### src/rtl/lcd_cmd_exec.sv
// HD44780-style LCD write sequencer: optional address phase, optional data phase, then a completion count.
// Latency: busy from the cycle after acceptance; commands arriving while busy are dropped and flagged.
module lcd_cmd_exec #(
    parameter int T_SU  = 2,
    parameter int T_EH  = 12,
    parameter int T_HD  = 2,
    parameter int T_EX  = 2000,
    parameter int T_EXL = 82000
) (
    input  logic       clk,
    input  logic       rst_n,
    input  logic [7:0] Address_in,
    input  logic [7:0] Control_in,
    input  logic [7:0] Data_in,
    input  logic       cmd_valid,
    output logic       busy,
    output logic [7:0] status,
    output logic       overrun,
    output logic       lcd_rs,
    output logic       lcd_rw,
    output logic       lcd_e,
    output logic [7:0] lcd_data
);

    localparam int TM1  = (T_SU > T_EH) ? T_SU : T_EH;
    localparam int TM2  = (TM1 > T_HD) ? TM1 : T_HD;
    localparam int TM3  = (TM2 > T_EX) ? TM2 : T_EX;
    localparam int TMAX = (TM3 > T_EXL) ? TM3 : T_EXL;
    localparam int CW   = $clog2(TMAX + 1);

    typedef enum logic [3:0] {
        IDLE, A_SU, A_EH, A_HD, A_EX, D_SU, D_EH, D_HD, D_EX, DONE
    } state_t;

    state_t        state, state_nxt;
    logic [CW-1:0] cnt, cnt_nxt;
    logic [6:0]    addr_q, addr_nxt;
    logic [2:0]    ctrl_q, ctrl_nxt;
    logic [7:0]    data_q, data_nxt;
    logic          accept;
    logic          phase_a, phase_d;
    logic          unused_ctrl;

    assign unused_ctrl = &{1'b0, Control_in[7:3]};
    assign lcd_rw      = 1'b0;

    // Counter holds (remaining cycles - 1) of the current state.
    function automatic logic [CW-1:0] load(input state_t s, input logic long_wait);
        case (s)
            A_SU, D_SU: load = CW'(T_SU - 1);
            A_EH, D_EH: load = CW'(T_EH - 1);
            A_HD, D_HD: load = CW'(T_HD - 1);
            A_EX:       load = CW'(T_EX - 1);
            D_EX:       load = long_wait ? CW'(T_EXL - 1) : CW'(T_EX - 1);
            default:    load = '0;
        endcase
    endfunction

    always_comb begin
        accept    = cmd_valid && (state == IDLE);
        addr_nxt  = accept ? Address_in[6:0] : addr_q;
        ctrl_nxt  = accept ? Control_in[2:0] : ctrl_q;
        data_nxt  = accept ? Data_in : data_q;
        state_nxt = state;
        cnt_nxt   = cnt;
        case (state)
            IDLE: if (cmd_valid) begin
                if (Address_in[7])      state_nxt = A_SU;
                else if (!Control_in[2]) state_nxt = D_SU;
                else                    state_nxt = DONE;
            end
            A_SU: if (cnt == '0) state_nxt = A_EH;
            A_EH: if (cnt == '0) state_nxt = A_HD;
            A_HD: if (cnt == '0) state_nxt = A_EX;
            A_EX: if (cnt == '0) state_nxt = ctrl_q[2] ? DONE : D_SU;
            D_SU: if (cnt == '0) state_nxt = D_EH;
            D_EH: if (cnt == '0) state_nxt = D_HD;
            D_HD: if (cnt == '0) state_nxt = D_EX;
            D_EX: if (cnt == '0) state_nxt = DONE;
            DONE: state_nxt = IDLE;
            default: state_nxt = IDLE;
        endcase
        if (state_nxt != state) cnt_nxt = load(state_nxt, ctrl_nxt[1]);
        else if (cnt != '0)     cnt_nxt = cnt - CW'(1);
        phase_a = (state_nxt == A_SU) || (state_nxt == A_EH) ||
                  (state_nxt == A_HD) || (state_nxt == A_EX);
        phase_d = (state_nxt == D_SU) || (state_nxt == D_EH) ||
                  (state_nxt == D_HD) || (state_nxt == D_EX);
    end

    // Outputs are decoded from the next state so they register in step with it.
    always_ff @(posedge clk) begin
        if (!rst_n) begin
            state    <= IDLE;
            cnt      <= '0;
            addr_q   <= '0;
            ctrl_q   <= '0;
            data_q   <= '0;
            busy     <= 1'b0;
            status   <= '0;
            overrun  <= 1'b0;
            lcd_e    <= 1'b0;
            lcd_rs   <= 1'b0;
            lcd_data <= '0;
        end else begin
            state    <= state_nxt;
            cnt      <= cnt_nxt;
            addr_q   <= addr_nxt;
            ctrl_q   <= ctrl_nxt;
            data_q   <= data_nxt;
            busy     <= (state_nxt != IDLE);
            overrun  <= cmd_valid && (state != IDLE);
            lcd_e    <= (state_nxt == A_EH) || (state_nxt == D_EH);
            lcd_rs   <= phase_d ? ctrl_nxt[0] : 1'b0;
            lcd_data <= phase_a ? {1'b1, addr_nxt} : (phase_d ? data_nxt : 8'h00);
            if ((state_nxt == DONE) && (state != DONE))
                status <= status + 8'd1;
        end
    end

endmodule

### config.mk
export PLATFORM = asap7
export DESIGN_NAME = lcd_cmd_exec
export DESIGN_NICKNAME = d
export VERILOG_FILES = /design/src/rtl/lcd_cmd_exec.sv
export SDC_FILE = /design/constraint.sdc
export NUM_CORES = 1
export LEC_CHECK = 0
export ABC_AREA = 1
export BUFFER_PORTS_ARGS = -buffer_cell BUFx4_ASAP7_75t_R
export CORE_MARGIN = 1
export CORE_UTILIZATION = 53
export CORNER = WC
export CTS_BUF_LIST = BUFx4_ASAP7_75t_R BUFx8_ASAP7_75t_R BUFx16f_ASAP7_75t_R
export DETAILED_ROUTE_END_ITERATION = 10
export GPL_ROUTABILITY_DRIVEN = 0
export MAX_ROUTING_LAYER = M5
export PLACE_DENSITY_LB_ADDON = 0.1
export SYNTH_ARGS = -nofsm -noshare
export SYNTH_HDL_FRONTEND = slang
export SYNTH_SLANG_ARGS = --single-unit
### constraint.sdc
# times in ps, capacitances in fF
create_clock -name clk -period 540 [get_ports clk]
set_clock_uncertainty 20 [all_clocks]
set_input_delay 54 -clock clk [delete_from_list [all_inputs] [get_ports clk]]
set_output_delay 54 -clock clk [all_outputs]
set_load 1 [all_outputs]
# Word level (Yosys, flattened, before mapping)
# Cells that the tools add are included.
[classes]
n_addsub = 2
n_eq_ne = 19
n_mux = 22
reduce_logical = 19
[op_table]
columns = ["operator", "count"]
rows = [
  ["case mux 17 bit (4 select lines)", 1],
  ["2-to-1 mux 17 bit", 3],
  ["2-to-1 mux 4 bit", 12],
  ["case mux 4 bit (9 select lines)", 1],
  ["== test 4 x 3 -> 1 bit, second input constant", 8],
  ["2-to-1 mux 8 bit", 3],
  ["logical NOT 17 bit", 1],
  ["nonzero test 17 bit", 1],
  ["subtractor 17 x 1 -> 17 bit, second input constant", 1],
  ["== test 4 x 2 -> 1 bit, second input constant", 4],
  ["== test 4 bit, second input constant", 3],
  ["adder 8 x 1 -> 8 bit, second input constant", 1],
  ["== test 4 x 1 -> 1 bit, second input constant", 2],
  ["nonzero test 4 bit", 2],
  ["logical OR 1 bit", 7],
  ["2-to-1 mux 7 bit", 1],
  ["logical NOT 4 bit", 1],
  ["!= test 4 bit", 1],
  ["!= test 4 bit, second input constant", 1],
  ["OR reduction 4 bit", 1],
  ["logical AND 1 bit", 3],
  ["2-to-1 mux 2 bit", 1],
  ["AND reduction 2 bit", 1],
  ["nonzero test 2 bit", 1],
  ["OR reduction 2 bit", 1],
]
[word_totals]
reg_bits = 59
output_inout_bits = 21
word_cells = 74

# Depth between registers and ports, before layout
# Gate-level depths: netlist (run 1).
[logic_depth]
depth_word = 10
depth_mapped = 13

# Worst setup path after synthesis (run 1)
# Ideal clock, no wire load.
[synth_path]
path_type = "register to register"
startpoint = "register cnt[0]"
endpoint = "register lcd_data[0]"
setup_ps = 30.0
arrival_ps = 499.0
t_required_ps = 490.0
slack_ps = -8.9
stages_incl_launch_ff = 12
synth_period_minus_slack_ps = 548.9
path_cell_list = "DFFHQNx1 -> NAND2x2 -> NOR2x2 -> NAND2x2 -> NOR2x2 -> AOI21x1 -> INVx1 -> AOI21x1 -> NAND2x2 -> NOR2x2 -> OAI21x1 -> NAND2x2"
[synth_via]
elab_chain_cells = 9
elab_cells_between_ends = 26
classes_between = "8 x eq/ne; 11 x mux; 7 x reduce/logical"
[synth_lines]
columns = ["element", "line_no", "source"]
rows = [
  ["start, declared", "36", "logic [CW-1:0] cnt, cnt_nxt;"],
  ["start signal, assigned", "107", "cnt <= cnt_nxt;"],
  ["logical NOT 17 bit (*)", "n/a", ""],
  ["2-to-1 mux 4 bit (tied with other cells)", "79", "D_EX: if (cnt == '0) state_nxt = DONE;"],
  ["case mux 4 bit (9 select lines) (*)", "66", "case (state)"],
  ["== test 4 x 3 -> 1 bit", "87", "phase_d = (state_nxt == D_SU) || (state_nxt == D_EH) ||"],
  ["logical OR 1 bit (2 in a row)", "87", ""],
  ["logical OR 1 bit", "88", "(state_nxt == D_HD) || (state_nxt == D_EX);"],
  ["2-to-1 mux 8 bit", "115", "lcd_data <= phase_a ? {1'b1, addr_nxt} : (phase_d ? data_nxt : 8'h00);"],
  ["2-to-1 mux 8 bit (*)", "115", ""],
  ["end signal, assigned", "115", ""],
  ["end, declared", "22", "output logic [7:0] lcd_data"],
]
# Mark *: on every way between the ends. The rest lies on a longest branch, timed or not.
# A chain may end at the register's enable or synchronous reset.

# Worst setup path in the final report (run 1)
[layout_path]
startpoint = "register cnt[1]"
endpoint = "register lcd_data[7]"
# The elaborated chain is that of the path after synthesis.

==> results.yml, run 1 <==
status:
  outcome: "finished clean"
synth:
  cell_area_after_technology_mapping_um2: 46.9
  syn_nets: 392
  syn_avg_cell_area_um2: 0.129
  synth_most_common_cell: "DFFHQNx1_ASAP7_75t_R"
  ys_seq_area_share_pct: 36.7
  cell_type_with_the_largest_total_area_after_synthesis: "DFFHQNx1_ASAP7_75t_R"
  ys.flop_type: "DFFHQNx1_ASAP7_75t_R"
  synth_common_cells: "59 x DFFHQNx1_ASAP7_75t_R, 48 x NAND2x1_ASAP7_75t_R, 40 x INVx1_ASAP7_75t_R, 31 x NOR2x1_ASAP7_75t_R"
  postSynthRegisterBits: 59
  synthDominantCellAreaShare_pct: 36.7
  syn-instance-count: 365
  synth.distinct_cells: 32
  ys_async_sr_fraction_pct: 0
  post_synth_main_area_contributors: "DFFHQNx1_ASAP7_75t_R 37%, NAND2x1_ASAP7_75t_R 8.9%, AOI21x1_ASAP7_75t_R 6.0%"
  synth_warn: 1
finish:
  finalNetCount: 452
  antennaDiodeCount: 0
  n_fill_cell: 473
  design_area_um2: 55.5
  postLayoutCoreUtil_pct: 64.8
  post_route_cells_drive_above_1_share_pct: 42.6
  synthToLayoutAreaGrowth_pct: 18.4
floorplan:
  die-area_um2: 130
  core_area_um2: 85.8
  num_io_pins: 48
  placement_rows: 34
  die_w_um: 11.4
  initial_core_util_pct: 54.7
  dieHeight_um: 11.4
timing:
  final.setup.worst_slack_ps: 17.7
  timing.max_slew.rel_slack_pct: 67.8
  achievable-frequency_mhz: 1910
  max_slew.worst_pin.slew_ps: 103
  rsz_0062_raised_after_global_routing: "yes"
  final_cycle_share_pct: 96.7
  fin_crit_ps: 522
  finalSetupViolCount: 0
  final_hold_viol_count: 0
  finalMaxSlewViolations: 0
clock_tree:
  root_buffer: "BUFx4_ASAP7_75t_R"
  cts_htree_levels: 3
  numCtsBuffers: 9
  tritoncts: "built"
  clkLatencyLatePin_ps: 88
  clock_transition_at_the_registers_of_the_reported_paths_ps: 32
  clkSinkCount: 59
  max-clock-path-buffers: 2
placement:
  dpl_cell_area_um2: 52.3
  place_hpwl_um: 528
  detailedPlace.worstSlack_ps: -7.87
  io_buffer_count: 41
power_and_ir_drop:
  vdd_ir_drop_max_mv: 3.21
  power_leakage_uw: 0.726
  power.density_cell_area_nw_per_um2: 10200
  p_total_uw: 567
setup_path:
  critical-path-slowest-cell: "DFFHQNx1_ASAP7_75t_R"
  crit_arrival_ps: 570
  path_max_fanout: 8
  critPathMaxStageDelay_ps: 98
  setup.worst_path.end_class: "flip-flop"
  required_ps: 587
  timing.critical_path.mode_cell: "NAND2x2_ASAP7_75t_R"
  timing_worst_setup_path_type: "reg -> reg"
  worst_setup_path_start_kind: "flip-flop"
  worstPathCellList: "NAND2x2 -> NOR2x2 -> NAND2x2 -> NOR2x2 -> BUFx3 -> NAND2x2 -> AOI21x1 -> OAI21x1 -> AND3x1 -> BUFx6f -> OAI21x1 -> NAND2x2"
global_route:
  grt_pass1_vias: 2873
  gr-total-overflow: 0
  gr_usage_total_pct: 8.96
  grt_pass1_wl_um: 1200
  grt_start_max_net_pins: 29
drt:
  avgRoutedWirePerCell_um: 1.44
  drcViolationCount: 0
  dr.first_iter.drc_count: 27
  postRouteWirelength_um: 715
  vias: 2935
  antenna_left: 0
  drt_pass1_iterations: 3
  number_of_vias_per_cell: 5.89
min_path:
  hold_path.class: "in -> reg"
flow_run:
  max_capacitance_violation_count: 0
==> final timing paths <==
path,endpoint,slack [ps],depth (start not counted),start
setup reg to reg,lcd_data[7]$_SDFF_PN0_,18,12,cnt[1]$_SDFFE_PN0P_
hold / removal,ctrl_q[2]$_SDFFE_PN0P_,7,2,Control_in[2]
setup / recovery,lcd_data[7]$_SDFF_PN0_,18,12,cnt[1]$_SDFFE_PN0P_
hold reg to reg,status[2]$_SDFFE_PN0P_,81,3,status[2]$_SDFFE_PN0P_
==> worst max-delay path, delay by kind of cell (launching register included) <==
kind,cells,cell delay (ps)
DFF,1,98
and+or+nand+nor,7,214
buffers and inverters,2,72
AOI/OAI and AO/OA,3,93
==> registers in the layout, summed over array words and instances, names as in the netlist, 3 cells and up <==
signal / flops
cnt: 17
data_q: 8
lcd_data: 8
status: 8
addr_q: 7
state: 4
ctrl_q: 3
==> stage by stage <==
stage	hold slack, ps	TNS (ps)	cells
4_1_cts	4.23	0	485
2_1_floorplan	37.9	-0.658	365
3_3_place_gp	78.8	0	467
3_5_place_dp	79.8	-32.2	467
6_report	6.64	0	498
5_1_grt	0.796	-29.2	498
==> power breakdown <==
part	internal [µW]	leakage, µW	switching (µW)
Sequential	153	0.158	14.1
Clock	40.2	0.0288	36.4
Combinational	143	0.539	180
==> cells in the final DEF (no fill, tap or decap), types with 2 or more instances in the layout <==
cell and count:
DFFHQNx1_ASAP7_75t_R 59, BUFx4_ASAP7_75t_R 52, NAND2x1_ASAP7_75t_R 46, INVx1_ASAP7_75t_R 40
NOR2x1_ASAP7_75t_R 30, BUFx2_ASAP7_75t_R 27, OAI21x1_ASAP7_75t_R 24, AOI21x1_ASAP7_75t_R 24
AND2x2_ASAP7_75t_R 18, OA211x2_ASAP7_75t_R 17, NAND2x2_ASAP7_75t_R 15, OA21x2_ASAP7_75t_R 14
AND3x1_ASAP7_75t_R 9, XNOR2x2_ASAP7_75t_R 7, XOR2x2_ASAP7_75t_R 7, NOR2x2_ASAP7_75t_R 6
AO21x1_ASAP7_75t_R 6, BUFx3_ASAP7_75t_R 5, INVx2_ASAP7_75t_R 4, BUFx6f_ASAP7_75t_R 3
AND2x4_ASAP7_75t_R 2, AND4x1_ASAP7_75t_R 2, INVx3_ASAP7_75t_R 2
==> final cells by class <==
class	instances	area (µm²)	share of cell area, %
Tie cell	1	0.0437	0.0788
Timing Repair Buffer	76	7.03	12.7
Sequential cell	59	17.2	31.0
Tap cell	68	1.98	3.57
Inverter	43	1.97	3.54
Multi-Input combinational cell	235	25.6	46.1
Clock inverter	4	0.262	0.473
Clock buffer	12	1.44	2.60
==> kinds of logic after synthesis <==
kind of cell,share of synthesized area (%)
compound gates,21.3
xor+xnor,4.79
buf+inv,9.54
flops,36.7
other cells,0.0932
simple gates,27.6
==> what timing repair did <==
| action | CTS | global route |
|---|---|---|
| setup endpoints to repair | 9 | 33 |
| pin swaps | 1 | 11 |
| resized for setup | 0 | 7 |
| endpoints found under the hold margin | 1 | 0 |
| cloned | 0 | 2 |
| setup buffers | 1 | 11 |
| hold buffers | 1 | 0 |
==> routing by layer <==
layer  wire, µm  share of wire, %  GRT usage, %  vias to the layer above
M1            -                 -             -                     1270
M2          319                45          15.6                     1548
M3          330                46          12.8                       83
M4           32               4.5          1.98                       34
M5           32               4.5          3.51                        0
M6            0                 0             -                        0
M7            0                 0             -                        -
No activity file was read; power rests on OpenSTA's default activity.
==> inputs of run 2 (changes only) <==
ABC_AREA = default   (was 1)
CORE_UTILIZATION = 52   (was 53)
REMOVE_ABC_BUFFERS = 1   (was default)
==> run 2 against run 1 <==
Effect of this change:
- sequential power hardly changed
- wire length is 1.5% higher
- power is 0.23% lower
- final cell count is 8.8% lower
- clock power is 18% higher
- sequential share of layout area is 2.5 points higher
- hold slack worse by 1.9 ps
- non-clock buffer count is 12 higher
- critical path depth is 5 lower
- design area is 7.4% lower
- global-route usage is 0.94 points higher
- highest routed layer unchanged
==> results.yml, run 2 <==
drt:
  antenna_left: 0
  drcViolationCount: 0
  drt_pass1_iterations: 3
  postRouteWirelength_um: 726
  dr.first_iter.drc_count: 45
  vias: 2896
  avgRoutedWirePerCell_um: 1.60
  number_of_vias_per_cell: 6.38
timing:
  max_slew.worst_pin.slew_ps: 129
  achievable-frequency_mhz: 1910
  timing.max_slew.rel_slack_pct: 59.5
  fin_crit_ps: 525
  final_cycle_share_pct: 97.2
  final_hold_viol_count: 0
  finalMaxSlewViolations: 0
  timing.hold.ws_ps: 4.74
  rsz_0062_raised_after_global_routing: "no"
  finalSetupViolCount: 0
clock_tree:
  clkLatencyLatePin_ps: 91
  max-clock-path-buffers: 2
  clock_transition_at_the_registers_of_the_reported_paths_ps: 34
  numCtsBuffers: 9
  root_buffer: "BUFx4_ASAP7_75t_R"
  clkSinkCount: 59
  cts_htree_levels: 3
  tritoncts: "built"
finish:
  layout.cells.most_common: "DFFHQNx1_ASAP7_75t_R"
  largest_register_ffs: 17
  finalNetCount: 410
  post_route_cells_drive_above_1_share_pct: 47.4
  synthToLayoutAreaGrowth_pct: 20.8
  largest-register: "cnt"
  multiInputGateArea_um2: 21.1
  n_fill_cell: 448
  most-common-layout-cells: "59 x DFFHQNx1_ASAP7_75t_R, 50 x BUFx4_ASAP7_75t_R, 43 x BUFx2_ASAP7_75t_R"
  antennaDiodeCount: 0
  regArea_um2: 17.2
global_route:
  grt_start_max_net_pins: 29
  grt_pass1_vias: 2764
  grt_pass1_wl_um: 1200
  gr_usage_total_pct: 9.90
  gr-total-overflow: 0
flow_run:
  max_capacitance_violation_count: 0
synth:
  synth.distinct_cells: 37
  post_synth_main_area_contributors: "DFFHQNx1_ASAP7_75t_R 40%, OA211x2_ASAP7_75t_R 6.0%, NAND2x1_ASAP7_75t_R 6.0%"
  synthDominantCellAreaShare_pct: 40.4
  syn-instance-count: 318
  synth_compound_area_share_pct: 19.0
  postSynthRegisterBits: 59
  yosys.area_share.adder_pct: 0
  simple_gate_portion_of_the_synthesized_area_pct: 23.6
  ys.flop_type: "DFFHQNx1_ASAP7_75t_R"
  ys_seq_area_share_pct: 40.4
  syn_avg_cell_area_um2: 0.134
  synth-xor-area-share_pct: 6.81
  cell_type_with_the_largest_total_area_after_synthesis: "DFFHQNx1_ASAP7_75t_R"
  synth_most_common_cell: "DFFHQNx1_ASAP7_75t_R"
  cell_area_after_technology_mapping_um2: 42.6
  synth_warn: 1
  synth_comb_area_leader: "simple AND/OR/NAND/NOR gates"
  ys_async_sr_fraction_pct: 0
  synth_common_cells: "59 x DFFHQNx1_ASAP7_75t_R, 32 x INVx1_ASAP7_75t_R, 29 x NAND2x1_ASAP7_75t_R, 25 x BUFx2_ASAP7_75t_R, 22 x OA211x2_ASAP7_75t_R"
setup_path:
  worstRegToRegCells: 7
  path_max_fanout: 9
  timing_worst_setup_path_type: "reg -> reg"
  required_ps: 585
  rrSetupSlack_ps: 15
  setup.worst_path.end_class: "flip-flop"
  worst_setup_path_start_kind: "flip-flop"
  crit_arrival_ps: 570
power_and_ir_drop:
  p_int_uw: 373
  power.density_cell_area_nw_per_um2: 11000
  reported_net_switching_power_uw: 193
  p_total_uw: 566
  comb_power_share_pct: 54.0
  power_leakage_uw: 0.669
  vdd_ir_drop_max_mv: 2.81
  power.share.clock_pct: 16.0
  power_switching_share_pct: 34.1
  share_seq_of_total_power_pct: 30.1
floorplan:
  core_area_um2: 80.4
  placement_rows: 33
  die_w_um: 11.1
  initial_core_util_pct: 53.0
  dieHeight_um: 11.1
  num_io_pins: 48
  die-area_um2: 122
status:
  outcome: "finished clean"
min_path:
  hold_path.class: "in -> reg"
  hold_path_depth: 2
placement:
  io_buffer_count: 41
  place_hpwl_um: 536
## run 2: cell count changes in the layout (fill, tap and decap cells not counted), sizes merged, moves of 11 or more
cell	delta
AOI21	-19
BUF	+12
NOR2	-31
AO22	+11
OAI21	-16
NAND2	-31
INV	-11
AND3	+12
## run 2: power by group through the flow
stage               clock, µW  sequential (µW)  combinational (µW)
global placement            0              175                 298
CTS                      91.0              171                 301
floorplan                   0              182                 224
finish                   90.3              170                 306
global route             94.5              172                 321
detailed placement          0              176                 300
## run 2: kinds of logic after synthesis
family,count (synthesis)
buffers and inverters,66
other,1
AND/OR/NAND/NOR,104
AO/OA/AOI/OAI,70
XOR/XNOR,18
flip-flops,59
## run 2: layer usage
metal | vias up | GRT usage, % | wire (µm)
M7 | - | - | 0
M6 | 0 | - | 0
M5 | 0 | 3.21 | 28
M4 | 35 | 2.50 | 40
M3 | 108 | 14.5 | 337
M2 | 1548 | 17.0 | 319
M1 | 1205 | - | -
## run 2: cell type report
type / instances / area share (%)
Multi-Input combinational cell: 192 / 41.0
Clock buffer: 12 / 3.37
Tap cell: 66 / 3.74
Inverter: 32 / 2.72
Tie cell: 1 / 0.0850
Timing Repair Buffer: 88 / 15.0
Clock inverter: 4 / 0.595
Sequential cell: 59 / 33.4
## run 2: final timing paths
path	start	end
min reg2reg	cnt[16]$_SDFFE_PN0P_	cnt[16]$_SDFFE_PN0P_
max	cnt[0]$_SDFFE_PN0P_	cnt[8]$_SDFFE_PN0P_
min	Data_in[5]	data_q[5]$_SDFF_PN0_
max reg2reg	cnt[0]$_SDFFE_PN0P_	cnt[8]$_SDFFE_PN0P_
## run 2: critical path, stage by stage (launching register included)
cell	delay, ps
DFFHQNx1_ASAP7_75t_R	86
AND4x1_ASAP7_75t_R	78
NAND2x2_ASAP7_75t_R	23
OR5x1_ASAP7_75t_R	81
AND2x4_ASAP7_75t_R	50
OA211x2_ASAP7_75t_R	51
OR4x2_ASAP7_75t_R	92
OAI21x1_ASAP7_75t_R	18
## run 2: through the flow
step	util, %	std cells	TNS, ps	setup slack [ps]	area, µm²
after detailed placement	60.0	424	0	11.7	48.2
after global routing	64.0	454	0	3.06	51.5
after floorplan	-	284	-1422	-93.0	39.7
final	64.0	454	0	15.3	51.5
after CTS	62.8	442	0	5.84	50.4
after global placement	60.0	424	0	15.3	48.2
## run 2: timing repair
| action | in CTS | in global routing |
|---|---|---|
| setup endpoints to repair | 0 | 5 |
| endpoints found under the hold margin | 9 | 10 |
| setup buffers | 0 | 2 |
| hold buffers | 2 | 10 |
| gates resized for setup | 0 | 2 |
